## config.mk

```make
export PLATFORM = asap7
export DESIGN_NAME = fp16_adder
export DESIGN_NICKNAME = d
export VERILOG_FILES = /design/src/rtl/fp16_adder.sv
export SDC_FILE = /design/constraint.sdc
export NUM_CORES = 1
export LEC_CHECK = 0
export BUFFER_PORTS_ARGS = -buffer_cell BUFx2_ASAP7_75t_R
export CELL_PAD_IN_SITES_DETAIL_PLACEMENT = 2
export CELL_PAD_IN_SITES_GLOBAL_PLACEMENT = 2
export CORE_MARGIN = 1
export CORE_UTILIZATION = 35
export CORNER = TC
export DETAILED_ROUTE_END_ITERATION = 8
export GPL_TIMING_DRIVEN = 0
export PLACE_DENSITY = 0.75
export SLEW_MARGIN = 0
export SYNTH_ARGS = -nofsm -noshare
export SYNTH_HDL_FRONTEND = slang
export SYNTH_SLANG_ARGS = --single-unit
```

## constraint.sdc

```tcl
# times in ps, capacitances in fF
create_clock -name clk -period 638 [get_ports clk]
set_input_delay 31.9 -clock clk [delete_from_list [all_inputs] [get_ports clk]]
set_output_delay 31.9 -clock clk [all_outputs]
set_load 0.5 [all_outputs]
```

## src/rtl/fp16_adder.sv

```systemverilog
// -----------------------------------------------------------------------------
// fp16_adder
//   Three-stage pipelined IEEE-754 binary16 adder for the neuron datapath.
//   One operand pair may be accepted per cycle. The sum appears on out_Out
//   together with a one-cycle out_Ready strobe after the third rising edge,
//   counting the capture edge. out_Out holds its last value while out_Ready=0.
//
//   Stage 1 (align)     : unpack, order by magnitude, align smaller significand
//                         with guard/round/sticky bits, resolve special cases.
//   Stage 2 (add)       : effective add or subtract of the aligned significands.
//   Stage 3 (normalize) : normalize, round, detect overflow/underflow, pack.
//
//   Subnormal operands are treated as signed zero; tiny results flush to +0.
//   Default rounding is truncation (toward zero). Define the macro
//   FP16_ADD_ROUND_NEAREST_EN to round to nearest, ties to even.
//
// Ports:
//   clk       in   1   rising-edge clock
//   rst       in   1   synchronous active-high reset
//   in_A      in  16   operand A (binary16)
//   in_B      in  16   operand B (binary16)
//   in_En     in   1   operand-valid strobe
//   out_Out   out 16   registered sum (binary16)
//   out_Ready out  1   registered result-valid strobe
// -----------------------------------------------------------------------------
module fp16_adder (
    input  logic        clk,
    input  logic        rst,
    input  logic [15:0] in_A,
    input  logic [15:0] in_B,
    input  logic        in_En,
    output logic [15:0] out_Out,
    output logic        out_Ready
);

    // Leading-zero count over a 14-bit vector (returns 14 for an all-zero input).
    function automatic logic [3:0] lzc14(input logic [13:0] v);
        logic [3:0] n;
        logic       found;
        n     = 4'd0;
        found = 1'b0;
        for (int i = 13; i >= 0; i--) begin
            if (found) begin
                n = n;
            end else if (v[i]) begin
                found = 1'b1;
            end else begin
                n = n + 4'd1;
            end
        end
        return n;
    endfunction

    // ---------------------------------------------------------------- unpack
    logic        a_sign_s, b_sign_s;
    logic [4:0]  a_exp_s, b_exp_s;
    logic [9:0]  a_frac_s, b_frac_s;
    logic        a_zero_s, b_zero_s, a_inf_s, b_inf_s, a_nan_s, b_nan_s;
    logic [10:0] a_sig_s, b_sig_s;
    logic [14:0] a_mag_s, b_mag_s;

    assign a_sign_s = in_A[15];
    assign b_sign_s = in_B[15];
    assign a_exp_s  = in_A[14:10];
    assign b_exp_s  = in_B[14:10];
    assign a_frac_s = in_A[9:0];
    assign b_frac_s = in_B[9:0];
    assign a_zero_s = (a_exp_s == 5'd0);
    assign b_zero_s = (b_exp_s == 5'd0);
    assign a_inf_s  = (a_exp_s == 5'd31) && (a_frac_s == 10'd0);
    assign b_inf_s  = (b_exp_s == 5'd31) && (b_frac_s == 10'd0);
    assign a_nan_s  = (a_exp_s == 5'd31) && (a_frac_s != 10'd0);
    assign b_nan_s  = (b_exp_s == 5'd31) && (b_frac_s != 10'd0);
    // Exponent 0 means zero here: no hidden bit and zero magnitude.
    assign a_sig_s  = a_zero_s ? 11'd0 : {1'b1, a_frac_s};
    assign b_sig_s  = b_zero_s ? 11'd0 : {1'b1, b_frac_s};
    assign a_mag_s  = a_zero_s ? 15'd0 : in_A[14:0];
    assign b_mag_s  = b_zero_s ? 15'd0 : in_B[14:0];

    // ---------------------------------------------------------------- stage 1
    logic        l_sign_s;
    logic [4:0]  l_exp_s, s_exp_s, diff_s;
    logic [10:0] l_sig_s, s_sig_s;
    logic [27:0] wide_s;
    logic [13:0] small_al_s;
    logic        spec_s;
    logic [15:0] spec_val_s;

    // Order operands by magnitude and align the smaller one ({sig, G, R, S}).
    always_comb begin
        l_sign_s   = a_sign_s;
        l_exp_s    = a_exp_s;
        l_sig_s    = a_sig_s;
        s_exp_s    = b_exp_s;
        s_sig_s    = b_sig_s;
        if (a_mag_s >= b_mag_s) begin
            l_sign_s = a_sign_s;
            l_exp_s  = a_exp_s;
            l_sig_s  = a_sig_s;
            s_exp_s  = b_exp_s;
            s_sig_s  = b_sig_s;
        end else begin
            l_sign_s = b_sign_s;
            l_exp_s  = b_exp_s;
            l_sig_s  = b_sig_s;
            s_exp_s  = a_exp_s;
            s_sig_s  = a_sig_s;
        end
        diff_s = l_exp_s - s_exp_s;
        wide_s = {s_sig_s, 17'd0} >> diff_s;
        // Shifts of 13 or more leave nothing but the sticky bit.
        if (diff_s >= 5'd13) begin
            small_al_s = {13'd0, |s_sig_s};
        end else begin
            small_al_s = {wide_s[27:15], |wide_s[14:0]};
        end
    end

    // Resolve results that bypass the arithmetic path.
    always_comb begin
        spec_s     = 1'b0;
        spec_val_s = 16'h0000;
        if (a_nan_s || b_nan_s || (a_inf_s && b_inf_s && (a_sign_s != b_sign_s))) begin
            spec_s     = 1'b1;
            spec_val_s = 16'h7E00;
        end else if (a_inf_s) begin
            spec_s     = 1'b1;
            spec_val_s = {a_sign_s, 15'h7C00};
        end else if (b_inf_s) begin
            spec_s     = 1'b1;
            spec_val_s = {b_sign_s, 15'h7C00};
        end else if (a_zero_s && b_zero_s && a_sign_s && b_sign_s) begin
            spec_s     = 1'b1;
            spec_val_s = 16'h8000;
        end else begin
            spec_s     = 1'b0;
            spec_val_s = 16'h0000;
        end
    end

    logic        v1_r, sign1_r, sub1_r, spec1_r;
    logic [4:0]  exp1_r;
    logic [10:0] big1_r;
    logic [13:0] small1_r;
    logic [15:0] spec_val1_r;

    // Stage 1 pipeline register.
    always_ff @(posedge clk) begin
        if (rst) begin
            v1_r        <= 1'b0;
            sign1_r     <= 1'b0;
            sub1_r      <= 1'b0;
            spec1_r     <= 1'b0;
            exp1_r      <= 5'd0;
            big1_r      <= 11'd0;
            small1_r    <= 14'd0;
            spec_val1_r <= 16'h0000;
        end else begin
            v1_r        <= in_En;
            sign1_r     <= l_sign_s;
            sub1_r      <= a_sign_s ^ b_sign_s;
            spec1_r     <= spec_s;
            exp1_r      <= l_exp_s;
            big1_r      <= l_sig_s;
            small1_r    <= small_al_s;
            spec_val1_r <= spec_val_s;
        end
    end

    // ---------------------------------------------------------------- stage 2
    logic [14:0] sum_s;

    // Larger magnitude is always first, so the subtraction never goes negative.
    always_comb begin
        sum_s = 15'd0;
        if (sub1_r) begin
            sum_s = {1'b0, big1_r, 3'b000} - {1'b0, small1_r};
        end else begin
            sum_s = {1'b0, big1_r, 3'b000} + {1'b0, small1_r};
        end
    end

    logic        v2_r, sign2_r, spec2_r;
    logic [4:0]  exp2_r;
    logic [14:0] sum2_r;
    logic [15:0] spec_val2_r;

    // Stage 2 pipeline register.
    always_ff @(posedge clk) begin
        if (rst) begin
            v2_r        <= 1'b0;
            sign2_r     <= 1'b0;
            spec2_r     <= 1'b0;
            exp2_r      <= 5'd0;
            sum2_r      <= 15'd0;
            spec_val2_r <= 16'h0000;
        end else begin
            v2_r        <= v1_r;
            sign2_r     <= sign1_r;
            spec2_r     <= spec1_r;
            exp2_r      <= exp1_r;
            sum2_r      <= sum_s;
            spec_val2_r <= spec_val1_r;
        end
    end

    // ---------------------------------------------------------------- stage 3
    logic [3:0]         lz_s;
    logic [13:0]        mant_s;
    logic signed [6:0]  exp_n_s;
    logic [9:0]         frac_s;
    logic [15:0]        res_s;
`ifdef FP16_ADD_ROUND_NEAREST_EN
    logic               round_up_s;
    logic [11:0]        rnd_s;
`else
    logic               unused_grs_s;
    assign unused_grs_s = ^{mant_s[13], mant_s[2:0]};
`endif

    // Normalize ({hidden, frac, G, R, S} in mant_s), round and pack.
    always_comb begin
        lz_s    = lzc14(sum2_r[13:0]);
        mant_s  = 14'd0;
        exp_n_s = 7'sd0;
        frac_s  = 10'd0;
        res_s   = 16'h0000;
        if (sum2_r[14]) begin
            // Carry out: shift right one, folding the dropped bit into sticky.
            mant_s  = {sum2_r[14:2], sum2_r[1] | sum2_r[0]};
            exp_n_s = $signed({2'b00, exp2_r}) + 7'sd1;
        end else begin
            mant_s  = sum2_r[13:0] << lz_s;
            exp_n_s = $signed({2'b00, exp2_r}) - $signed({3'b000, lz_s});
        end
`ifdef FP16_ADD_ROUND_NEAREST_EN
        round_up_s = mant_s[2] & (mant_s[1] | mant_s[0] | mant_s[3]);
        rnd_s      = {1'b0, mant_s[13:3]} + {11'd0, round_up_s};
        // A rounding carry means the significand became 10.000...: renormalize.
        if (rnd_s[11]) begin
            frac_s  = rnd_s[10:1];
            exp_n_s = exp_n_s + 7'sd1;
        end else begin
            frac_s  = rnd_s[9:0];
        end
`else
        frac_s = mant_s[12:3];
`endif
        if (spec2_r) begin
            res_s = spec_val2_r;
        end else if (sum2_r == 15'd0) begin
            res_s = 16'h0000;
        end else if (exp_n_s < 7'sd1) begin
            res_s = 16'h0000;
        end else if (exp_n_s > 7'sd30) begin
            res_s = {sign2_r, 15'h7C00};
        end else begin
            res_s = {sign2_r, exp_n_s[4:0], frac_s};
        end
    end

    // Output register: strobe follows the stage 2 valid, data holds when idle.
    always_ff @(posedge clk) begin
        if (rst) begin
            out_Out   <= 16'h0000;
            out_Ready <= 1'b0;
        end else begin
            out_Ready <= v2_r;
            if (v2_r) begin
                out_Out <= res_s;
            end else begin
                out_Out <= out_Out;
            end
        end
    end

endmodule

```

After elaboration in Yosys (flattened, before gate mapping)
Index checks and enable logic that the tools add are counted.
Word-level totals
  bits in read-only memories: 0
  word-level logic and storage cells: 148
  latch bits: 0
  flip-flop bits (word level): 106
  memories: 0
  input bits: 35
  RAM bits: 0
Cells by class
  bitwise logic cells: 2
  multipliers: 0
  mux-type cells: 77
  eq/ne operators: 3
  $add $sub $neg: 18
  div/mod/pow operators: 0
  order comparisons: 4
  reductions and logical operators: 23
  shift operators: 2
Operator list (number)
  $mux 4: 26
  $mux 16: 6
  $mux 15: 5
  $add 4x1->4 const B: 13
  $mux 11: 4
  $mux 1: 32
  $shr 28x5->28: 1
  $logic_not 10->1: 2
  $reduce_bool 10->1: 2
  $add 14x14->15: 1
  $ge 15x15->1: 1
  $logic_not 15->1: 1
  $reduce_or 15->1: 1
  $sub 14x14->15: 1
  $shl 14x4->13: 1
  $mux 13: 1
  $reduce_or 11->1: 1
  $eq 5x5->1 const B: 2
  $logic_not 5->1: 2
  $mux 5: 2
  $logic_and 1x1->1: 9
  $gt 7x6->1 const B: 1
  $lt 7x2->1 const B: 1
  $mux 7: 1
  10 further kinds: 12

Longest topological paths before layout
Gate-level depths: netlist (run 1).
  depth in word-level cells: 47
  depth in mapped cells: 21
  mapped depth without buffers: 17

Worst setup path before layout (run 1)
OpenSTA, ideal clock, no wires.
  path kind: register to register
  from: register sum2_r[11]
  to: register out_Out[0]
  data arrival time: 625.4 ps
  path slack: -7.9 ps
  library setup time: 20.4 ps
  cell stages (with the launch flop): 22
  data required time: 617.6 ps
  cell sequence: DFFHQNx1 -> AND4x1 -> BUFx3 -> AND4x1 -> BUFx2 -> NAND2x1 -> AO21x1 -> NAND2x1 -> INVx1 -> BUFx2 -> FAx1 -> XNOR2x2 -> OA21x2 -> XNOR2x2 -> AND4x1 -> OA211x2 -> AO21x1 -> AO21x1 -> OR2x2 -> BUFx2 -> NOR2x1 -> AO32x1
Between the ends
  longest elaborated chain between the ends: 42
  elaborated cells between the ends (all ways): 58
  those cells by class: add/sub (12); order compare (2); shift (1); mux (42); reduce/logical (1)
RTL lines
  start: declaration: line 185  | logic [14:0] sum2_r;
  start signal: assignment: line 202  | sum2_r <= sum_s;
  $mux 4: line 45  | end else if (v[i]) begin
  $mux 4: line 43  | if (found) begin
  $add 4x1->4: line 48  | n = n + 4'd1;
  $mux 4: line 45
  $mux 4: line 43
  $add 4x1->4: line 48
  $mux 4: line 45
  $mux 4: line 43
  [... 26 more ...]
  $mux 4: line 43
  $sub 5x4->6: line 234  | exp_n_s = $signed({2'b00, exp2_r}) - $signed({3'b000, lz_s});
  $mux 7: line 228  | if (sum2_r[14]) begin
  $gt 7x6->1: line 255  | end else if (exp_n_s > 7'sd30) begin
  $mux 15: line 255
  $mux 16: line 253  | end else if (exp_n_s < 7'sd1) begin
  $mux 16 *: line 251  | end else if (sum2_r == 15'd0) begin
  $mux 16 *: line 249  | if (spec2_r) begin
  end signal: assignment: line 270  | out_Out <= res_s;
  end signal: assignment: line 272  | out_Out <= out_Out;
  end: declaration: line 32  | output logic [15:0] out_Out,
Mark *: on every way between the ends. The rest lies on a longest branch, timed or not.
A chain may end at the register's enable or synchronous reset.

Worst setup path after layout (run 1)
  from: register sum2_r[10]
  to: register out_Out[9]
Between the ends
  longest elaborated chain between the ends: 39
  elaborated cells between the ends (all ways): 54
  those cells by class: add/sub (11); order compare (2); shift (1); mux (39); reduce/logical (1)
RTL lines (line)
  $mux 4: 45
  $mux 4: 43
  $add 4x1->4: 48
  $mux 4: 45
  $mux 4: 43
  $add 4x1->4: 48
  $mux 4: 45
  $mux 4: 43
  [... 23 more ...]
  $mux 4: 43
  $sub 5x4->6: 234
  $mux 7: 228
  $gt 7x6->1: 255
  $mux 15: 255
  $mux 16: 253
  $mux 16 *: 251
  $mux 16 *: 249
Marked as above.

==> flow_summary.yaml, run 1 <==
synthesis:
  ys_types: 45
  syn_nets: 837
  ys_seq_elements: 80
  yosysSeqAreaShare_pct: 24.3
  ys.warnings.count: 1
  syn_inst: 797
  syn_area_um2: 95.8
  avgSynthCellArea_um2: 0.120
die:
  initial_core_util_pct: 35.9
  die_h_um: 18.5
  die_w_um: 18.5
  fp.dieArea_um2: 344
  ioPinCount: 52
  coreArea_um2: 267
  rows: 60
placement:
  placedCellCount: 959
  port_buffers: 42
  hpwlAfterDp_um: 2060
  placed_area_um2: 102
  gp_congestion: 0.566
timing:
  timing.hold.ws_ps: 3.79
  setup_violations: 0
  fin_crit_sh_pct: 96.4
  finalHoldViolCount: 0
  slew_viol_final: 0
  worst_pin_slew_ps: 145
  max_freq_ghz: 1.63
  fin_crit_ps: 615
  finClkSkew_ps: 5.83
  slew_headroom_pct: 54.8
  rsz0062_at_grt: "false"
finish:
  fin_cells: 986
  final_common_cell: "BUFx2"
  fin_area_um2: 106
  drive_gt1_share_pct: 41.8
  syn_to_final_growth_pct: 10.7
  final_util_pct: 39.8
  fin_nets: 901
  antenna_cells: 0
  final_cell_mix: "BUFx2 (84), DFFHQNx1 (79), INVx1 (77)"
routing:
  ant_nets: 0
  first_iter_violations: 146
  route.m4.wl_um: 107
  post-route-drc-count: 0
  m3WireLength_um: 1350
  vias: 7384
  wl_m2_um: 994
  post_drt_wl_per_cell_um: 2.52
  routed_wl_um: 2480
  drt_pass1_iterations: 5
  via_per_inst: 7.49
clock_tree:
  htree_num_levels: 3
  clock_path_buffers: 2
  clk_latency_ps: 68
  clk_pin_slew_ps: 28
  cts_buffers: 9
  cts_tree: "done"
  cts-root-buf: "BUFx4"
  clock-sinks: 80
grt:
  grtUsageTotal_pct: 8.70
  overflow: 0
  grt_max_degree: 17
  grt_pass1_vias: 7314
  grt_pass1_wl_um: 3840
pwr:
  swShare_pct: 39.3
  power_uw: 756
  clkPwrFrac_pct: 14.3
  p_comb_share_pct: 61.1
  power_density_mw_per_mm2: 7120
  p_int_uw: 459
  p_leak_uw: 0.0866
  power_frac_seq_pct: 24.6
  peakVddDrop_uv: 3240
  p_sw_uw: 297
worst_hold_path:
  hold_path_class: "in2reg"
worst_setup_path:
  required_ps: 691
  critPathKind: "reg2reg"
  crit_fanout: 10
  endpoint_kind: "flop"
  cp.arrival_ps: 668
  startpoint_type: "flop"
flow_run:
  maxCapViolCount: 0
status:
  status: "finished clean"
==> state kept, by name, summed over array words and instances (netlist names), 3 cells and up <==
name / count
small1_r: 14
big1_r: 11
sum2_r: 15
spec_val2_r: 3
exp2_r: 5
out_Out: 16
exp1_r: 5
spec_val1_r: 3
==> path summary, 6_finish.rpt <==
| path | start | endpoint | slack, ps | depth (start not counted) |
|---|---|---|---|---|
| max | sum2_r[10]$_SDFF_PP0_ | out_Out[9]$_SDFFE_PP0P_ | 23 | 20 |
| min | in_A[11] | exp1_r[1]$_SDFF_PP0_ | 4 | 3 |
| max reg2reg | sum2_r[10]$_SDFF_PP0_ | out_Out[9]$_SDFFE_PP0P_ | 23 | 20 |
| min reg2reg | exp1_r[2]$_SDFF_PP0_ | exp2_r[2]$_SDFF_PP0_ | 46 | 1 |
==> cell families after synthesis <==
group,count (synthesis),synth area share [%]
AO/OA/AOI/OAI,236,28.6
XOR/XNOR,41,6.86
adder cells (fa/ha/maj),32,4.76
buffers and inverters,131,8.11
flip-flops,80,24.3
AND/OR/NAND/NOR,277,27.3
==> worst max-delay path, stage by stage (launching register included) <==
cell	delay, ps
DFFHQNx2	63
AND4x1	34
BUFx6f	24
AND4x1	35
BUFx6f	23
NAND2x1	13
AO21x1	29
NAND2x1	22
INVx2	13
BUFx6f	23
FAx1	25
XNOR2x2	42
OA21x2	24
XNOR2x2	31
AND4x1	20
OA211x2	39
AO21x1	24
AO21x1	30
OR2x2	30
AO221x1	37
AOI221x1	17
==> repair_timing <==
action | in CTS | in global routing
endpoints found under the hold margin | 5 | 1
pin swaps | 1 | 3
hold buffers | 5 | 1
resized for setup | 4 | 4
setup buffers | 6 | 0
endpoints found under the setup margin | 16 | 14
==> routing by layer <==
metal | global-route usage [%] | part of all wire (%) | vias up
M1 | - | - | 2937
M5 | 1.43 | 1.3 | 0
M6 | 0 | 0 | 0
M4 | 1.64 | 4.3 | 33
M3 | 19.9 | 54 | 242
M2 | 18.7 | 40 | 4172
M7 | 0 | 0 | -
==> area by class of cell <==
cell class	count	area [µm²]
Buffer	52	4.49
Clock inverter	6	1.08
Sequential cell	80	23.3
Inverter	78	3.43
Tap cell	120	3.50
Timing Repair Buffer	54	4.02
Fill cell	1627	161
Multi-Input combinational cell	586	64.9
Clock buffer	10	1.36
==> cell usage after synthesis (all sizes together) <==
cell type   n  area, µm²
OA31        2      0.437
AOI22       2      0.292
OA22        2      0.292
OA211      37       4.32
AO31        2      0.467
XNOR2      29       4.65
OAI21      13       1.52
MAJ        27       3.54
XOR2       12       1.92
BUF        53       4.36
OR3        23       2.01
NOR2       39       3.41
DFFHQN     80       23.3
OA221       1      0.233
AOI21      18       2.10
OR2        17       1.49
AO22        3      0.408
OA21       38       3.88
OAI22       2      0.292
NAND2      38       3.44
OR5         5      0.583
OA222       2      0.350
OR4        12       1.22
AO21       76       6.65
AND5        3      0.350
AOI211      7       1.22
INV        78       3.41
NOR3        8       1.28
NAND3       4      0.773
FA          5       1.02
AOI221      7       1.43
AO221      13       1.91
AND3       50       4.37
AO32        8      0.933
AND4       18       1.84
AO211       3      0.700
AND2       60       5.37
==> power groups by stage <==
stage / registers, µW / clock network (µW) / logic, µW
after floorplan: 190 / 0 / 394
after global placement: 193 / 0 / 443
after detailed placement: 194 / 0 / 449
after CTS: 186 / 110 / 460
after global routing: 187 / 114 / 481
final: 186 / 108 / 462
==> metrics by stage <==
step / setup TNS, ps / setup slack [ps]
5_1_grt: 0 / 0.992
3_3_place_gp: -541 / -48.0
2_1_floorplan: 0 / 4.40
4_1_cts: 0 / 0.0988
6_report: 0 / 22.9
3_5_place_dp: -711 / -60.0
(Power assumes the default switching activity.)
==> inputs of run 2 (changes only) <==
Settings changed: CORE_MARGIN 1 to 0.75.
==> run 2 against run 1 <==
  * Non-clock buffer count shrank 2
  * Sequential share of layout area barely moved
  * Wire length down 4.4%
  * Worst hold slack worse by 0.36 ps
  * Clock-buffer cell count is the same
  * Clock skew rose by 1.0 ps
  * Via count shrank 2.0%
  * Final cell count did not move
  * Final area about the same
  * Utilization down 0.82 points
  * Critical endpoint unchanged
  * First-iteration DRC count decreased by 24%
==> flow_summary.yaml, run 2 (synthesis results as in run 1) <==
finish:
  n_fill_cell: 1694
  fin_area_um2: 106
  seq_area_um2: 23.4
  syn_to_final_growth_pct: 10.6
  final_cell_mix: "BUFx2 (83), DFFHQNx1 (78), INVx1 (77)"
  final_common_cell: "BUFx2"
  largest_register_ffs: 16
  largestRegisters: "out_Out x16, sum2_r x15, small1_r x14"
  antenna_cells: 0
  fin_cells: 986
  drive_gt1_share_pct: 41.9
  regMostFlops: "out_Out"
  fin_nets: 899
  multi_input_area_um2: 65.0
  final_util_pct: 38.9
clock_tree:
  cts-root-buf: "BUFx4"
  cts_tree: "done"
  clock-sinks: 80
  clk_pin_slew_ps: 30
  clk_latency_ps: 68
  clock_path_buffers: 2
  cts_buffers: 9
  htree_num_levels: 3
status:
  status: "finished clean"
die:
  ioPinCount: 52
  coreArea_um2: 272
  fp.dieArea_um2: 326
  rows: 61
  die_h_um: 18.0
  die_w_um: 18.0
  initial_core_util_pct: 35.2
timing:
  slew_headroom_pct: 55.3
  setup_violations: 0
  slew_viol_final: 0
  fin_crit_ps: 620
  finalHoldViolCount: 0
  setup_ws_ps: 17.7
  finClkSkew_ps: 6.84
  max_freq_ghz: 1.61
  worst_pin_slew_ps: 143
  timing.hold.ws_ps: 3.43
  fin_crit_sh_pct: 97.2
routing:
  via_per_inst: 7.34
  post-route-drc-count: 0
  routed_wl_um: 2370
  drt_pass1_iterations: 4
  post_drt_wl_per_cell_um: 2.41
  first_iter_violations: 111
  ant_nets: 0
  vias: 7234
worst_setup_path:
  rr_startpoint: "sum2_r[13]$_SDFF_PP0_"
  startpoint_type: "flop"
  r2r_slack_ps: 18
  required_ps: 690
  reg2reg_depth: 20
  crit_fanout: 10
  r2r_end: "out_Out[9]$_SDFFE_PP0P_"
  cp.arrival_ps: 672
  endpoint_kind: "flop"
  critPathKind: "reg2reg"
placement:
  placedCellCount: 961
  dp_slack_ps: -51.7
  placed_area_um2: 102
  gp_congestion: 0.548
  hpwlAfterDp_um: 1950
  port_buffers: 42
flow_run:
  maxCapViolCount: 0
grt:
  grtUsageTotal_pct: 8.93
  overflow: 0
  grt_max_degree: 17
  grt_pass1_wl_um: 3700
  grt_pass1_vias: 7123
pwr:
  peakVddDrop_uv: 2860
  power_density_mw_per_mm2: 7080
  p_leak_uw: 0.0864
worst_hold_path:
  hold_path_class: "in2reg"
  min_from: "in_A[10]"
  min_path_cells: 3
  min_to: "exp1_r[0]$_SDFF_PP0_"
==> run 2: cell types whose count changed in the layout (fill, tap and decap cells not counted) <==
| cell | delta |
|---|---|
| BUFx3 | +1 |
| BUFx2 | -1 |
| CKINVDCx8 | +1 |
| INVx8 | -1 |
| NOR3x2 | +1 |
| DFFHQNx2 | +1 |
| BUFx6f | -2 |
| DFFHQNx1 | -1 |
| NOR3x1 | -1 |
| INVx6 | +1 |
| CKINVDCx5p33 | -1 |
==> run 2: through the flow <==
stage                     TNS (ps)  power (µW)
after floorplan                  0         585
after global placement        -557         638
after detailed placement      -560         640
after CTS                        0         754
after global routing        -0.259         780
final                            0         750
==> run 2: layer usage <==
layer	GRT usage, %	wire length, µm	vias to the layer above	share of wire [%]
M4	1.33	89	32	3.7
M3	21.1	1320	199	55
M6	0	0	0	0
M2	18.8	936	4072	39
M5	1.48	31	0	1.3
M1	-	-	2931	-
M7	0	0	-	0
==> run 2: worst max-delay path by stage <==
stage	endpoint	startpoint	cells after the start	slack [ps]
finish	out_Out[9]$_SDFFE_PP0P_	sum2_r[13]$_SDFF_PP0_	20	18
global placement	out_Out[4]$_SDFFE_PP0P_	sum2_r[10]$_SDFF_PP0_	21	-51
detailed placement	out_Out[4]$_SDFFE_PP0P_	sum2_r[10]$_SDFF_PP0_	21	-52
CTS	out_Out[4]$_SDFFE_PP0P_	sum2_r[13]$_SDFF_PP0_	19	0.3
floorplan	out_Out[0]$_SDFFE_PP0P_	sum2_r[11]$_SDFF_PP0_	21	4
global route	out_Out[9]$_SDFFE_PP0P_	sum2_r[13]$_SDFF_PP0_	20	-0.3
==> run 2: critical path: stages (launching register included) <==
cell and delay (ps):
DFFHQNx1 65, AND4x1 34, BUFx3 28, AND4x1 33, BUFx3 27, NAND2x1 14, AO21x1 28, NAND2x1 22
INVx2 13, BUFx6f 23, FAx1 26, XNOR2x2 42, OA21x2 24, XNOR2x2 31, AND4x1 19, OA211x2 38
AO21x1 23, AO21x1 28, OR2x2 29, AO221x1 36, AOI221x1 17
==> run 2: layout make-up <==
type | count | area share [%]
plain buffers | 52 | 4.13
repair buffers | 52 | 3.65
well taps | 122 | 3.36
flip-flops and latches | 80 | 22.0
inverters | 78 | 3.23
clock buffers | 10 | 1.28
multi-input cells | 586 | 61.3
clock inverters | 6 | 0.991
==> run 2: repair_timing <==
item                                   4_1_cts  5_1_grt
endpoints found under the hold margin        6        0
setup endpoints to repair                   15       12
setup buffers                                5        0
pin swaps                                    0        2
resized for setup                            6        1
hold buffers                                 5        0
==> run 2: power breakdown <==
part / switching, µW / internal (µW) / leakage [µW] / total [µW]
registers: 14.3 / 171 / 0.0180 / 186
clock network: 61.9 / 47.7 / 0.00265 / 110
logic: 217 / 238 / 0.0657 / 455
